--- src/rtl/execute_stage_if.sv ---
// EX-stage handshake bundle: upstream instruction/operand bus, flag controls, EX/MEM output bus.
// Upstream and downstream both drive through the master side; the execute stage uses the slave side.
interface execute_stage_if #(
   parameter int WIDTH  = 16,
   parameter int DEST_W = 3
);
   logic              inValid;
   logic              inReady;
   logic              aluEn;
   logic [2:0]        func;
   logic [WIDTH-1:0]  readData1;
   logic [WIDTH-1:0]  readData2;
   logic [DEST_W-1:0] destIn;
   logic              flagWrEn;
   logic              flagSetC;
   logic              flagClrC;
   logic              flagRestore;
   logic [2:0]        flagRestoreVal;
   logic              outValid;
   logic              outReady;
   logic [WIDTH-1:0]  aluResult;
   logic [DEST_W-1:0] destOut;
   logic [2:0]        flag;

   modport master (
      output inValid, aluEn, func, readData1, readData2, destIn,
             flagWrEn, flagSetC, flagClrC, flagRestore, flagRestoreVal, outReady,
      input  inReady, outValid, aluResult, destOut, flag
   );

   modport slave (
      input  inValid, aluEn, func, readData1, readData2, destIn,
             flagWrEn, flagSetC, flagClrC, flagRestore, flagRestoreVal, outReady,
      output inReady, outValid, aluResult, destOut, flag
   );
endinterface

--- src/rtl/execute_stage.sv ---
// Registered execute stage: ALU, {C,N,Z} flag register and valid/ready EX/MEM output.
// Define EXECUTE_MUL_EN to turn func 111 from INC into a WIDTH-cycle shift-add multiply.
module execute_stage #(
   parameter int WIDTH   = 16,
   parameter int DEST_W  = 3,
   parameter int SHAMT_W = 4
) (
   input logic            clk,
   input logic            rst_n,
   execute_stage_if.slave ex
);
   // state | meaning
   // IDLE  | accepting instructions (the only state without EXECUTE_MUL_EN)
   // MUL   | shift-add iterations, one multiplier bit per cycle
   // DONE  | product ready, loaded once the output register is free
`ifdef EXECUTE_MUL_EN
   typedef enum logic [1:0] {IDLE, MUL, DONE} state_t;
   localparam int CNT_W = (WIDTH > 1) ? $clog2(WIDTH) : 1;
`else
   typedef enum logic [0:0] {IDLE} state_t;
`endif

   state_t            state_q, state_d;
   logic              in_ready, accept, is_mul;
   logic              out_valid_q, out_valid_d;
   logic [WIDTH-1:0]  alu_result_q, alu_result_d;
   logic [DEST_W-1:0] dest_q, dest_d;
   logic [2:0]        flag_q, flag_d;
   logic [WIDTH-1:0]  alu_res;
   logic [WIDTH:0]    sum;
   logic [2*WIDTH-1:0] shl_ext;
   logic [SHAMT_W-1:0] shamt;
   logic              c_new, c_valid;

`ifdef EXECUTE_MUL_EN
   logic                 mul_finish;
   logic [CNT_W-1:0]     cnt_q, cnt_d;
   logic [2*WIDTH-1:0]   mul_acc_q, mul_acc_d, mul_mcand_q, mul_mcand_d;
   logic [WIDTH-1:0]     mul_mplier_q, mul_mplier_d;
   logic [DEST_W-1:0]    mul_dest_q, mul_dest_d;
   logic [3:0]           mul_ctl_q, mul_ctl_d;
   logic [2:0]           mul_rv_q, mul_rv_d;
`endif

   function automatic logic [2:0] next_flags(input logic [2:0] cur, input logic [WIDTH-1:0] res,
                                             input logic c_in, c_ok, wr, setc, clrc, rest,
                                             input logic [2:0] rv);
      logic [2:0] f;
      f = cur;
      if (rest) begin
         f = rv;
      end else begin
         if (wr) begin
            f[0] = (res == '0);
            f[1] = res[WIDTH-1];
            if (c_ok) f[2] = c_in;
         end
         if (clrc)      f[2] = 1'b0;
         else if (setc) f[2] = 1'b1;
      end
      return f;
   endfunction

   always_ff @(posedge clk or negedge rst_n) begin
      if (!rst_n) state_q <= IDLE;
      else        state_q <= state_d;
   end

   always_comb begin
      state_d = state_q;
`ifdef EXECUTE_MUL_EN
      unique case (state_q)
         IDLE:    if (accept && is_mul) state_d = MUL;
         MUL:     if (cnt_q == '0) state_d = DONE;
         DONE:    if (mul_finish) state_d = IDLE;
         default: state_d = IDLE;
      endcase
`endif
   end

   always_comb begin
      in_ready = (state_q == IDLE) && (!out_valid_q || ex.outReady);
`ifdef EXECUTE_MUL_EN
      // a finished product waits in DONE rather than overwrite an undrained result
      mul_finish = (state_q == DONE) && (!out_valid_q || ex.outReady);
`endif
   end

`ifdef EXECUTE_MUL_EN
   assign is_mul = ex.aluEn && (ex.func == 3'b111);
`else
   assign is_mul = 1'b0;
`endif
   assign accept = ex.inValid && in_ready;

   always_comb begin
      alu_res = ex.readData2;
      sum     = '0;
      shl_ext = '0;
      shamt   = ex.readData2[SHAMT_W-1:0];
      c_new   = 1'b0;
      c_valid = 1'b0;
      if (ex.aluEn) begin
         unique case (ex.func)
            3'b000: alu_res = ex.readData1;
            3'b001: alu_res = ~ex.readData1;
            3'b010: begin
               sum = {1'b0, ex.readData1} + {1'b0, ex.readData2};
               alu_res = sum[WIDTH-1:0]; c_new = sum[WIDTH]; c_valid = 1'b1;
            end
            3'b011: begin
               sum = {1'b0, ex.readData1} - {1'b0, ex.readData2};
               alu_res = sum[WIDTH-1:0]; c_new = sum[WIDTH]; c_valid = 1'b1;
            end
            3'b100: alu_res = ex.readData1 & ex.readData2;
            3'b101: alu_res = ex.readData1 | ex.readData2;
            3'b110: begin
               shl_ext = {{WIDTH{1'b0}}, ex.readData1} << shamt;
               alu_res = shl_ext[WIDTH-1:0]; c_new = shl_ext[WIDTH]; c_valid = (shamt != '0);
            end
            default: begin
`ifdef EXECUTE_MUL_EN
               alu_res = '0;
`else
               sum = {1'b0, ex.readData1} + (WIDTH+1)'(1);
               alu_res = sum[WIDTH-1:0]; c_new = sum[WIDTH]; c_valid = 1'b1;
`endif
            end
         endcase
      end
   end

   always_comb begin
      out_valid_d  = out_valid_q;
      alu_result_d = alu_result_q;
      dest_d       = dest_q;
      flag_d       = flag_q;
      if (accept && !is_mul) begin
         out_valid_d  = 1'b1;
         alu_result_d = alu_res;
         dest_d       = ex.destIn;
         flag_d       = next_flags(flag_q, alu_res, c_new, c_valid, ex.flagWrEn && ex.aluEn,
                                   ex.flagSetC, ex.flagClrC, ex.flagRestore, ex.flagRestoreVal);
      end
`ifdef EXECUTE_MUL_EN
      else if (mul_finish) begin
         out_valid_d  = 1'b1;
         alu_result_d = mul_acc_q[WIDTH-1:0];
         dest_d       = mul_dest_q;
         flag_d       = next_flags(flag_q, mul_acc_q[WIDTH-1:0], |mul_acc_q[2*WIDTH-1:WIDTH], 1'b1,
                                   mul_ctl_q[3], mul_ctl_q[2], mul_ctl_q[1], mul_ctl_q[0], mul_rv_q);
      end
`endif
      else if (out_valid_q && ex.outReady) begin
         out_valid_d = 1'b0;
      end
   end

   always_ff @(posedge clk or negedge rst_n) begin
      if (!rst_n) begin
         out_valid_q  <= 1'b0;
         alu_result_q <= '0;
         dest_q       <= '0;
         flag_q       <= 3'b000;
      end else begin
         out_valid_q  <= out_valid_d;
         alu_result_q <= alu_result_d;
         dest_q       <= dest_d;
         flag_q       <= flag_d;
      end
   end

`ifdef EXECUTE_MUL_EN
   always_comb begin
      cnt_d        = cnt_q;
      mul_acc_d    = mul_acc_q;
      mul_mcand_d  = mul_mcand_q;
      mul_mplier_d = mul_mplier_q;
      mul_dest_d   = mul_dest_q;
      mul_ctl_d    = mul_ctl_q;
      mul_rv_d     = mul_rv_q;
      if (accept && is_mul) begin
         cnt_d        = CNT_W'(WIDTH - 1);
         mul_acc_d    = '0;
         mul_mcand_d  = {{WIDTH{1'b0}}, ex.readData1};
         mul_mplier_d = ex.readData2;
         mul_dest_d   = ex.destIn;
         mul_ctl_d    = {ex.flagWrEn, ex.flagSetC, ex.flagClrC, ex.flagRestore};
         mul_rv_d     = ex.flagRestoreVal;
      end else if (state_q == MUL) begin
         if (mul_mplier_q[0]) mul_acc_d = mul_acc_q + mul_mcand_q;
         mul_mcand_d  = mul_mcand_q << 1;
         mul_mplier_d = mul_mplier_q >> 1;
         if (cnt_q != '0) cnt_d = cnt_q - CNT_W'(1);
      end
   end

   always_ff @(posedge clk or negedge rst_n) begin
      if (!rst_n) begin
         cnt_q        <= '0;
         mul_acc_q    <= '0;
         mul_mcand_q  <= '0;
         mul_mplier_q <= '0;
         mul_dest_q   <= '0;
         mul_ctl_q    <= '0;
         mul_rv_q     <= '0;
      end else begin
         cnt_q        <= cnt_d;
         mul_acc_q    <= mul_acc_d;
         mul_mcand_q  <= mul_mcand_d;
         mul_mplier_q <= mul_mplier_d;
         mul_dest_q   <= mul_dest_d;
         mul_ctl_q    <= mul_ctl_d;
         mul_rv_q     <= mul_rv_d;
      end
   end
`endif

   assign ex.inReady   = in_ready;
   assign ex.outValid  = out_valid_q;
   assign ex.aluResult = alu_result_q;
   assign ex.destOut   = dest_q;
   assign ex.flag      = flag_q;
endmodule
--- src/flat_wrapper.sv ---
// flat-port wrapper written by rule: the top's interface ports become plain ports
module execute_stage_flat 
#(
   parameter int WIDTH   = 16,
   parameter int DEST_W  = 3,
   parameter int SHAMT_W = 4
)
  (clk, rst_n, ex_inValid, ex_aluEn, ex_func, ex_readData1, ex_readData2, ex_destIn, ex_flagWrEn, ex_flagSetC, ex_flagClrC, ex_flagRestore, ex_flagRestoreVal, ex_outReady, ex_inReady, ex_outValid, ex_aluResult, ex_destOut, ex_flag);
  execute_stage_if #(.WIDTH(WIDTH), .DEST_W(DEST_W)) ex_i ();
  input logic clk;
  input logic rst_n;
  input wire logic [$bits(ex_i.inValid)-1:0] ex_inValid;
  input wire logic [$bits(ex_i.aluEn)-1:0] ex_aluEn;
  input wire logic [$bits(ex_i.func)-1:0] ex_func;
  input wire logic [$bits(ex_i.readData1)-1:0] ex_readData1;
  input wire logic [$bits(ex_i.readData2)-1:0] ex_readData2;
  input wire logic [$bits(ex_i.destIn)-1:0] ex_destIn;
  input wire logic [$bits(ex_i.flagWrEn)-1:0] ex_flagWrEn;
  input wire logic [$bits(ex_i.flagSetC)-1:0] ex_flagSetC;
  input wire logic [$bits(ex_i.flagClrC)-1:0] ex_flagClrC;
  input wire logic [$bits(ex_i.flagRestore)-1:0] ex_flagRestore;
  input wire logic [$bits(ex_i.flagRestoreVal)-1:0] ex_flagRestoreVal;
  input wire logic [$bits(ex_i.outReady)-1:0] ex_outReady;
  output wire logic [$bits(ex_i.inReady)-1:0] ex_inReady;
  output wire logic [$bits(ex_i.outValid)-1:0] ex_outValid;
  output wire logic [$bits(ex_i.aluResult)-1:0] ex_aluResult;
  output wire logic [$bits(ex_i.destOut)-1:0] ex_destOut;
  output wire logic [$bits(ex_i.flag)-1:0] ex_flag;
  assign ex_i.inValid = ex_inValid;
  assign ex_i.aluEn = ex_aluEn;
  assign ex_i.func = ex_func;
  assign ex_i.readData1 = ex_readData1;
  assign ex_i.readData2 = ex_readData2;
  assign ex_i.destIn = ex_destIn;
  assign ex_i.flagWrEn = ex_flagWrEn;
  assign ex_i.flagSetC = ex_flagSetC;
  assign ex_i.flagClrC = ex_flagClrC;
  assign ex_i.flagRestore = ex_flagRestore;
  assign ex_i.flagRestoreVal = ex_flagRestoreVal;
  assign ex_i.outReady = ex_outReady;
  assign ex_inReady = ex_i.inReady;
  assign ex_outValid = ex_i.outValid;
  assign ex_aluResult = ex_i.aluResult;
  assign ex_destOut = ex_i.destOut;
  assign ex_flag = ex_i.flag;
  execute_stage #(.WIDTH(WIDTH), .DEST_W(DEST_W), .SHAMT_W(SHAMT_W)) u_core (.clk(clk), .rst_n(rst_n), .ex(ex_i));
endmodule
--- config.mk ---
export PLATFORM = ihp-sg13g2
export DESIGN_NAME = execute_stage_flat
export DESIGN_NICKNAME = d
export VERILOG_FILES = /design/src/rtl/execute_stage_if.sv /design/src/rtl/execute_stage.sv /design/src/flat_wrapper.sv
export SDC_FILE = /design/constraint.sdc
export NUM_CORES = 1
export LEC_CHECK = 0
export BUFFER_PORTS_ARGS = -buffer_cell sg13g2_buf_2
export CORE_ASPECT_RATIO = 1.1
export CORE_UTILIZATION = 47
export CTS_CLUSTER_DIAMETER = 40
export DETAILED_ROUTE_END_ITERATION = 12
export PLACE_DENSITY_LB_ADDON = 0.05
export SETUP_SLACK_MARGIN = 0.1
export SYNTH_ARGS = -nofsm -noshare
export SYNTH_HDL_FRONTEND = slang
export SYNTH_SLANG_ARGS = --single-unit
export TNS_END_PERCENT = 20
--- constraint.sdc ---
create_clock -name clk -period 3.1 [get_ports clk]
set_clock_uncertainty 0.1 [all_clocks]
set_input_delay 0.62 -clock clk [delete_from_list [all_inputs] [get_ports clk]]
set_output_delay 0.62 -clock clk [all_outputs]
set_load 0.01 [all_outputs]
# [Yosys cells after proc, flatten, opt, wreduce, memory -nomap -nowiden]
# Cells that the tools add are included.
[word_totals] out_inout_bits=24 regBits=23 word_cells=46 in_bits=50
[classes] n_mux=13 n_shift=1 n_reduce_logical=15 bitwise=3 eq_ne=6 n_addsub=3
[op_table] cell="$pmux 16 s7" n=1
[op_table] cell="$add 16x1->17 const B" n=1
[op_table] cell="$add 16x16->17" n=1
[op_table] cell="$shl 16x4->17" n=1
[op_table] cell="$sub 16x16->17" n=1
[op_table] cell="$and 16x16->16" n=1
[op_table] cell="$logic_not 16->1" n=1
[op_table] cell="$mux 16" n=1
[op_table] cell="$not 16->16" n=1
[op_table] cell="$or 16x16->16" n=1
[op_table] cell="$reduce_bool 4->1" n=3
[op_table] cell="$eq 3x3->1 const B" n=3
[op_table] cell="$mux 1" n=7
[op_table] cell="$eq 3x2->1 const B" n=2
[op_table] cell="$mux 3" n=2
[op_table] cell="$pmux 1 s4" n=1
[op_table] cell="$reduce_bool 2->1" n=2
[op_table] cell="$reduce_or 4->1" n=1
[op_table] cell="$eq 3x1->1 const B" n=1
[op_table] cell="$logic_and 1x1->1" n=3
[op_table] cell="$logic_not 3->1" n=1
[op_table] cell="$reduce_and 3->1" n=1
[op_table] cell="$pmux 1 s2" n=1
[op_table] cell="$reduce_and 2->1" n=1
[op_table] cell="2 further kinds" n=2

# [Depth between registers and ports, before layout]
# Gate-level depths: netlist of the first run.
[logic_depth] word_depth=9 depth_mapped=14 mapped_depth_nobuf=11

# [Worst setup path after synthesis of the first run]
# No wires, ideal clock.
[synth_timing] kind="in2reg" start="input ex_readData1[6]" end="register u_core.flag_q[0], in the netlist u_core.ex.flag[0]" setup_slack_ns=0.700 setup_time_ns=0.128 arrival_time_ns=2.171 path_buffers=2 stages=13 required_ns=2.872 cell_sequence="buf_8 buf_2 nand3_1 nor3_1 nand4_1 xnor2_1 a221oi_1 nand3_1 a221oi_1 a221oi_1 nor4_1 nand4_1 o21ai_1"
[synth_via] elab_chain_len=6 elab_cells_between_ends=12 classes_between="add/sub: 3; shift: 1; mux: 4; bitwise: 3; reduce/logical: 1"
[synth_rtl] item="start: declaration" line_no="flat_wrapper.sv:15" text="input wire logic [$bits(ex_i.readData1)-1:0] ex_readData1;"
[synth_rtl] item="$add 16x1->17 (tied with other cells)" line_no="execute_stage.sv:125" text="sum = {1'b0, ex.readData1} + (WIDTH+1)'(1);"
[synth_rtl] item="$pmux 16 s7 (*)" line_no="execute_stage.sv:104" text="unique case (ex.func)"
[synth_rtl] item="$mux 16 (*)" line_no="execute_stage.sv:103" text="if (ex.aluEn) begin"
[synth_rtl] item="$logic_not 16->1 (*)" line_no="execute_stage.sv:54" text="f[0] = (res == '0);"
[synth_rtl] item="$mux 3 (*)" line_no="execute_stage.sv:53" text="if (wr) begin"
[synth_rtl] item="$mux 3 (*)" line_no="execute_stage.sv:50" text="if (rest) begin"
[synth_rtl] item="end signal: assignment" line_no="execute_stage.sv:169" text="flag_q <= flag_d;"
[synth_rtl] item="end: declaration" line_no="execute_stage.sv:28" text="logic [2:0] flag_q, flag_d;"
# Mark *: on every way between the ends. The rest lies on a longest branch, timed or not. The select of a mux whose other input is x is not followed.
# A chain may end at the register's enable or synchronous reset.

# [Worst setup path after layout of the first run]
[layout_timing] start="input ex_func[0]" end="register u_core.flag_q[0], in the netlist u_core.ex.flag[0]"
[layout_via] elab_chain_len=6 elab_cells_between_ends=12 classes_between="eq/ne: 6; mux: 4; reduce/logical: 2"
[layout_rtl] item="start: declaration" line_no="flat_wrapper.sv:14" text="input wire logic [$bits(ex_i.func)-1:0] ex_func;"
[layout_rtl] item="$eq 3x3->1 (tied with other cells)" line_no="execute_stage.sv:104"
[layout_rtl] item="$pmux 16 s7 (*)" line_no="execute_stage.sv:104"
[layout_rtl] item="$mux 16 (*)" line_no="execute_stage.sv:103"
[layout_rtl] item="$logic_not 16->1 (*)" line_no="execute_stage.sv:54"
[layout_rtl] item="$mux 3 (*)" line_no="execute_stage.sv:53"
[layout_rtl] item="$mux 3 (*)" line_no="execute_stage.sv:50"
# Marks and branches as above.

==> impl_metrics.ini, run 1 <==
[run_status]
status = finished clean

[logic_synthesis]
syn_area_um2 = 9480
synth_nets = 872
syn_avg_cell_area_um2 = 11.5
yosysWarnings = 1
synth-seq-area-share = 0.119
netlist_instances = 822
ys_ff_latch = 23
ys_types = 39
ys.flop_type = dfrbpq_1

[critical_path]
rr_worst_depth = 7
cp_slowest_cell = nor2b_1
crit_arrival_ns = 2.65
cp-start-kind = input pin
cp_top_family = simple AND/OR/NAND/NOR gates
path_class = input pin to register
r2r-end = u_core.ex.flag[0]
slowest_delay_ns = 0.36
path_cells = buf_2, nor2b_1, buf_1, buf_1, a221oi_1, a22oi_1, nand3_1, or3_1, nor3_1, a221oi_1, a21oi_1, nand4_1, o21ai_1
rrSetupSlack_ns = 1.83
critPathCaptureType = register
worstPathMaxFanout = 8
path_buf_inv = 3
cp.required_ns = 3.01
r2r_start = u_core.ex.outValid

[cts]
clock_tree.root_cell = buf_8
clock_sinks = 23
cts_hold_buf = 0
numCtsBuffers = 5
path_clk_slew_ns = 0.03
htreeDepth = 2
clkLatencyLatePin_ns = 0.14
postCtsSetupRepairBufs = 0
cts-resized-gates = 0
clockBufferDepth = 2
cts_tree = done

[run]
timing.max_cap.violations = 0

[finish]
layout_commonest_cell = buf_1
syn_to_final_growth_pct = 4.82
postLayoutCellArea_um2 = 9940
regArea_um2 = 1130
final_nets = 956
fin_cells = 905
multiInputGateArea_um2 = 7170
drive_above_1_share = 0.109
antenna_cells = 0
mostFrequentLayoutCells = buf_1 (86), o21ai_1 (85), nand2_1 (82)
nFillCells = 1275

[sta]
worst_pin_slew_ns = 0.406
final_hold_viol_count = 0
slew_headroom = 0.838
timing.fmax_mhz = 365
period_minus_slack_ns = 2.74
slew_viol_final = 0
rsz0062_at_grt = false
final-setup-viol-count = 0
final.setup.tns_ns = 0
drv_fanout = 0
timing.final.crit_share = 0.883

[die]
die_height_um = 184
rows = 39
taps = 0
core_um2 = 19900
io_pins = 74
die_area_um2 = 31300
start_util = 0.477
chipWidth_um = 170

[power_and_ir_drop]
power_density_nw_per_um2 = 124
share_seq_of_total_power = 0.389
clkPwrFrac = 0.155
worst_ir_drop_vdd_uv = 1550
p_comb_frac = 0.457
internal_power_w = 0.000813
power_switching_w = 0.000417
switching_share = 0.339
leakagePower_nw = 652

[drt]
drt-pass1-iter-count = 5
wire_per_inst_um = 28.7
vias = 6372
antenna_left = 0
drt_iter0_drc = 571
routed_wl_mm = 26.0
drt-vias-per-instance = 7.04
drc = 0

[global_route]
grt_pass1_wl_mm = 39.9
grt_pass1_vias = 6072
grt_max_degree = 9
track_usage = 0.109
grt_overflow = 0
antenna_found_initial = 0

[placed_design]
dpl.cell_count = 899
io_buffers = 73
post_dp_cell_area_um2 = 9810
place_congestion = 0.497
dp_hpwl_mm = 21.8

[min_path]
min_path_cells = 2
hold_path_end = u_core.ex.aluResult[8]
min_from = u_core.ex.aluResult[8]
hold_path_class = register to register
final cells by class:
cell class                      instances  area share
Clock buffer                            5      0.0119
Clock inverter                          1    0.000548
Inverter                               33      0.0186
Sequential cell                        23       0.113
Timing Repair Buffer                  164       0.134
Multi-Input combinational cell        679       0.722
how the worst max path moves through the flow:
stage | from | endpoint | cells after the start | slack, ns
3_5_place_dp | ex_readData2[1] | u_core.ex.flag[0] | 12 | 0.22
5_1_grt | ex_readData1[2] | u_core.ex.flag[0] | 13 | 0.15
4_1_cts | ex_readData2[1] | u_core.ex.flag[0] | 12 | 0.36
3_3_place_gp | ex_readData2[0] | u_core.ex.flag[0] | 14 | 0.26
2_1_floorplan | ex_readData1[6] | u_core.ex.flag[0] | 13 | 0.70
6_report | ex_func[0] | u_core.ex.flag[0] | 13 | 0.36
power groups by stage:
stage	combinational, W	clock, W	sequential, W
final	0.000562	0.000190	0.000478
after global routing	0.000617	0.000207	0.000485
after CTS	0.000559	0.000193	0.000479
after detailed placement	0.000556	0	0.000482
after global placement	0.000550	0	0.000481
after floorplan	0.000391	0	0.000490
Yosys cell counts, drive strengths merged (5+ instances only):
cell	instances	share of area
o21ai	85	0.081
inv	33	0.020
nand2b	27	0.027
a21o	22	0.029
a221oi	43	0.066
nor3	27	0.026
nand2	83	0.064
nor2b	29	0.028
mux2	46	0.088
dfrbpq	23	0.12
and3	9	0.012
or2	15	0.015
nand4	9	0.010
nand3b	6	0.0080
a21oi	67	0.066
and2	14	0.013
xor2	13	0.020
or3	5	0.0067
nor4	22	0.026
nand3	39	0.037
a22oi	15	0.017
xnor2	22	0.034
nor2	70	0.054
buf	87	0.11
stage by stage:
stage / power (W) / worst slack (ns) / hold WS, ns / util
finish: 0.00123 / 0.362 / 0.182 / 0.500
global route: 0.00131 / 0.154 / 0.193 / 0.500
CTS: 0.00123 / 0.362 / 0.184 / 0.500
detailed placement: 0.00104 / 0.223 / 0.176 / 0.494
global placement: 0.00103 / 0.262 / 0.169 / 0.494
floorplan: 0.000881 / 0.700 / 0.187 / -
flip-flops by register name, indices dropped and copies added (netlist names):
register	flops
u_core.ex.flag	3
u_core.ex.aluResult	16
u_core.ex.outValid	1
u_core.ex.destOut	3
worst register-to-register path: cells and delay by family (launching register included):
family,cells,stage delay [ns]
simple gates,4,0.45
flops,1,0.17
compound gates,1,0.10
buf+inv,2,0.33
cell families after synthesis:
group | after synthesis | share of synthesized area
DFF | 23 | 0.119
buffers and inverters | 120 | 0.125
AOI/OAI and AO/OA | 232 | 0.260
xor gates and xnor gates | 35 | 0.0536
muxes | 50 | 0.105
and+or+nand+nor | 362 | 0.339
per-layer routing:
| layer | track usage | vias up | part of all wire | wire length, um |
|---|---|---|---|---|
| Metal1 | - | 3112 | - | - |
| Metal2 | 0.276 | 3001 | 0.48 | 12600 |
| Metal3 | 0.169 | 255 | 0.45 | 11700 |
| Metal4 | 0.00159 | 4 | 0.064 | 1670 |
| Metal5 | 0 | - | 0.00073 | 19 |
Note: power is estimated with default switching activity, not from simulation.
==> run 2: changes to the inputs <==
--- a/config.mk
+++ b/config.mk
@@ -11,6 +11,7 @@
 export CTS_CLUSTER_DIAMETER = 40
 export DETAILED_ROUTE_END_ITERATION = 12
 export PLACE_DENSITY_LB_ADDON = 0.05
+export RECOVER_POWER = 50
 export SETUP_SLACK_MARGIN = 0.1
 export SYNTH_ARGS = -nofsm -noshare
 export SYNTH_HDL_FRONTEND = slang
==> run 2 against run 1 <==
Against the previous run: cell area decreased by 0.37%; critical endpoint unchanged; first-iteration DRC count shrank 5.3%; via count up 0.28%; clock power about the same; utilization decreased by 0.18 points; routed wire length fell by 0.28%; die area stayed put; register-to-register slack is essentially flat; highest routed layer unchanged; total power down 0.72%; sequential cell count unchanged.
==> impl_metrics.ini, run 2 (same netlist as run 1, synthesis figures left out) <==
[finish]
syn_to_final_growth_pct = 4.44
postLayoutCellArea_um2 = 9900
largest_register_ffs = 16
antenna_cells = 0
final_nets = 956
fin_util = 0.498
layout_commonest_cell = buf_1
drive_above_1_share = 0.0873
mostFrequentLayoutCells = buf_1 (106), o21ai_1 (85), nand2_1 (82)

[cts]
cts_hold_buf = 0
cts_tree = done
clock_tree.root_cell = buf_8
htreeDepth = 2
path_clk_slew_ns = 0.03
numCtsBuffers = 5
cts-resized-gates = 0
clockBufferDepth = 2
clock_sinks = 23
clkLatencyLatePin_ns = 0.14
postCtsSetupRepairBufs = 0

[critical_path]
crit_arrival_ns = 2.67
cp-start-kind = input pin
critPathCaptureType = register
path_class = input pin to register
worstPathMaxFanout = 8
cp.required_ns = 3.01

[power_and_ir_drop]
power_density_nw_per_um2 = 123
worst_ir_drop_vdd_uv = 1560
p_total_w = 0.00122
leakagePower_nw = 651

[sta]
setup_ws_ns = 0.339
final_hold_viol_count = 0
timing.fmax_mhz = 362
period_minus_slack_ns = 2.76
slew_headroom = 0.835
final.setup.tns_ns = 0
slew_viol_final = 0
timing.final.crit_share = 0.891
drv_fanout = 0
rsz0062_at_grt = false
final-setup-viol-count = 0
worst_pin_slew_ns = 0.413

[drt]
drt-vias-per-instance = 7.06
vias = 6390
wire_per_inst_um = 28.6
antenna_left = 0
drt-pass1-iter-count = 5
drt_iter0_drc = 541
routed_wl_mm = 25.9
drc = 0

[global_route]
grt_pass1_vias = 6072
antenna_found_initial = 0
track_usage = 0.109
grt_pass1_wl_mm = 39.9
grt_max_degree = 9
grt_overflow = 0

[die]
chipWidth_um = 170
rows = 39
start_util = 0.477
die_area_um2 = 31300
core_um2 = 19900
io_pins = 74
die_height_um = 184
taps = 0

[run]
timing.max_cap.violations = 0

[placed_design]
dp_hpwl_mm = 21.8
post_dp_cell_area_um2 = 9810
dp_slack_ns = 0.223
io_buffers = 73
place_congestion = 0.497

[run_status]
status = finished clean

[min_path]
hold_path_class = register to register
==> run 2: changes by cell type in the layout (fill, tap and decap cells not counted) <==
cell / change
buf_1: +20
buf_2: -20
==> run 2: layout make-up <==
cell class	count	area (um2)
Inverter	33	185
Sequential cell	23	1130
Clock inverter	1	5.44
Timing Repair Buffer	164	1300
Multi-Input combinational cell	679	7170
Fill cell	1290	9980
Clock buffer	5	118
==> run 2: power breakdown <==
group          internal, W  total [W]  switching [W]
registers         0.000462   0.000477      0.0000151
clock network     0.000120   0.000190      0.0000701
logic             0.000222   0.000554       0.000331
total             0.000804    0.00122       0.000416
==> run 2: through the flow <==
step	cells	hold WS, ns
6_report	905	0.180
5_1_grt	905	0.192
4_1_cts	905	0.184
3_5_place_dp	899	0.176
3_3_place_gp	899	0.169
2_1_floorplan	822	0.187
==> run 2: metal layers <==
metal / vias to the layer above / wire length, um / GRT usage
Metal2: 3003 / 12500 / 0.276
Metal4: 2 / 1750 / 0.00159
Metal3: 275 / 11700 / 0.169
Metal5: - / 7 / 0
Metal1: 3110 / - / -
==> run 2: final timing paths <==
check                                         from  slack (ns)                      end  cells after the start
setup / recovery                   ex_readData1[2]        0.34        u_core.ex.flag[0]                     13
hold / removal             u_core.ex.aluResult[13]        0.18  u_core.ex.aluResult[13]                      2
setup reg to reg                u_core.ex.outValid        1.83        u_core.ex.flag[0]                      7
hold reg to reg            u_core.ex.aluResult[13]        0.18  u_core.ex.aluResult[13]                      2
max in group asynchronous                    rst_n        1.76     u_core.ex.destOut[2]                      3
min in group asynchronous                    rst_n        0.60  u_core.ex.aluResult[13]                      1
==> run 2: critical path, cell delays in order <==
cell,delay (ns)
buf_2,0.09
buf_1,0.16
buf_1,0.21
inv_1,0.09
a221oi_1,0.20
a21oi_2,0.15
nor2_1,0.17
a221oi_1,0.14
a22oi_1,0.23
nand4_1,0.20
nor4_1,0.18
nand4_1,0.13
o21ai_1,0.11
==> run 3: changes to the inputs <==
--- a/config.mk
+++ b/config.mk
@@ -7,11 +7,12 @@
 export LEC_CHECK = 0
 export BUFFER_PORTS_ARGS = -buffer_cell sg13g2_buf_2
 export CORE_ASPECT_RATIO = 1.1
-export CORE_UTILIZATION = 47
+export CORE_UTILIZATION = 49
 export CTS_CLUSTER_DIAMETER = 40
 export DETAILED_ROUTE_END_ITERATION = 12
 export PLACE_DENSITY_LB_ADDON = 0.05
 export RECOVER_POWER = 50
+export REMOVE_ABC_BUFFERS = 1
 export SETUP_SLACK_MARGIN = 0.1
 export SYNTH_ARGS = -nofsm -noshare
 export SYNTH_HDL_FRONTEND = slang
==> run 3 against run 2 <==
Against the previous run: utilization rose by 2.8 points; via count increased by 1.6%; first-iteration DRC count grew 6.8%; sequential share of layout area down 0.070 points; largest cell class unchanged.
==> impl_metrics.ini, run 3 (same netlist as run 1, synthesis figures left out) <==
[min_path]
min_path_cells = 2
hold_path_class = register to register

[cts]
clock_sinks = 23
cts_tree = done
cts_hold_buf = 0
clkLatencyLatePin_ns = 0.14
path_clk_slew_ns = 0.03
htreeDepth = 2
numCtsBuffers = 5
clock_tree.root_cell = buf_8
clockBufferDepth = 2

[die]
die_height_um = 181
die_area_um2 = 30300
io_pins = 74
taps = 0
chipWidth_um = 168
rows = 38
core_um2 = 19000
start_util = 0.500

[sta]
final-setup-viol-count = 0
rsz0062_at_grt = false
slew_viol_final = 0
slew_headroom = 0.831
final.setup.tns_ns = 0
worst_pin_slew_ns = 0.423
drv_fanout = 0
period_minus_slack_ns = 2.74
timing.fmax_mhz = 364
timing.final.crit_share = 0.885
final_hold_viol_count = 0

[run_status]
status = finished clean

[power_and_ir_drop]
p_total_w = 0.00123
power_density_nw_per_um2 = 123
worst_ir_drop_vdd_uv = 1320
leakagePower_nw = 590

[critical_path]
rrSetupSlack_ns = 1.80
cp-start-kind = input pin
rr_worst_depth = 7
cp.required_ns = 3.01
critPathCaptureType = register
path_class = input pin to register
crit_arrival_ns = 2.66
worstPathMaxFanout = 8

[placed_design]
io_buffers = 73
dp_hpwl_mm = 21.9
place_congestion = 0.528

[finish]
largest_register_ffs = 16
layout_commonest_cell = buf_1
final_nets = 963
drive_above_1_share = 0.0877
antenna_cells = 0
syn_to_final_growth_pct = 5.09
mostFrequentLayoutCells = buf_1 (113), o21ai_1 (85), nand2_1 (82)

[drt]
vias = 6490
drt-vias-per-instance = 7.12
antenna_left = 0
drc = 0
routed_wl_mm = 26.3
drt_iter0_drc = 578
wire_per_inst_um = 28.8
drt-pass1-iter-count = 5

[global_route]
grt_pass1_wl_mm = 41.0
track_usage = 0.114
antenna_found_initial = 0
grt_pass1_vias = 6142
grt_overflow = 0
grt_max_degree = 9

[run]
timing.max_cap.violations = 0
## run 3: cell count changes in the layout (fill, tap and decap cells not counted)
| cell | change |
|---|---|
| nor4_1 | -1 |
| buf_1 | +7 |
| nor4_2 | +1 |
## run 3: repair_timing
| item | 4_1_cts | 5_1_grt |
|---|---|---|
| resized for setup | 0 | 3 |
| endpoints found under the hold margin | 0 | 0 |
| endpoints found under the setup margin | 0 | 1 |
| setup buffers | 0 | 0 |
## run 3: path summary, 6_finish.rpt
kind                                               from                 endpoint
worst max-delay path                    ex_readData2[0]        u_core.ex.flag[0]
worst min-delay path            u_core.ex.aluResult[13]  u_core.ex.aluResult[13]
worst max register to register       u_core.ex.outValid        u_core.ex.flag[1]
worst min register to register  u_core.ex.aluResult[13]  u_core.ex.aluResult[13]
max in group asynchronous                         rst_n  u_core.ex.aluResult[12]
min in group asynchronous                         rst_n     u_core.ex.destOut[0]
## run 3: critical path, cell delays in order
cell and delay, ns:
buf_2 0.10, buf_2 0.17, buf_1 0.12, buf_2 0.14
mux2_1 0.19, mux2_1 0.16, mux2_1 0.13, nand2_1 0.05
nand3_1 0.16, or3_1 0.19, nor3_1 0.10, a221oi_1 0.15
a21oi_1 0.14, nand4_1 0.14, o21ai_1 0.10
## run 3: final cells by class
class / count / area (um2)
clock inverter: 1 / 5.44
timing repair buffer: 171 / 1350
fill: 1220 / 9000
multi-input combinational: 679 / 7180
sequential: 23 / 1130
clock buffer: 5 / 118
inverter: 33 / 185
## run 3: routing by layer
layer	vias up	global-route usage	wire [um]
Metal5	-	0	75
Metal4	14	0.00343	1760
Metal3	292	0.175	11600
Metal2	3056	0.293	12800
Metal1	3128	-	-
## run 3: where the power goes
part | total (W) | internal (W) | switching [W]
Clock | 0.000193 | 0.000120 | 0.0000726
Combinational | 0.000560 | 0.000225 | 0.000335
Sequential | 0.000478 | 0.000462 | 0.0000154
Total | 0.00123 | 0.000807 | 0.000423
## run 3: through the flow
step	utilization	std cells	hold WS [ns]	setup slack, ns	instance area [um2]
after global placement	0.520	906	0.175	0.119	9860
after detailed placement	0.520	906	0.175	0.0543	9860
after global routing	0.525	912	0.194	0.108	9960
after floorplan	-	735	0.187	0.779	8480
final	0.525	912	0.179	0.355	9960
after CTS	0.527	912	0.184	0.198	9980
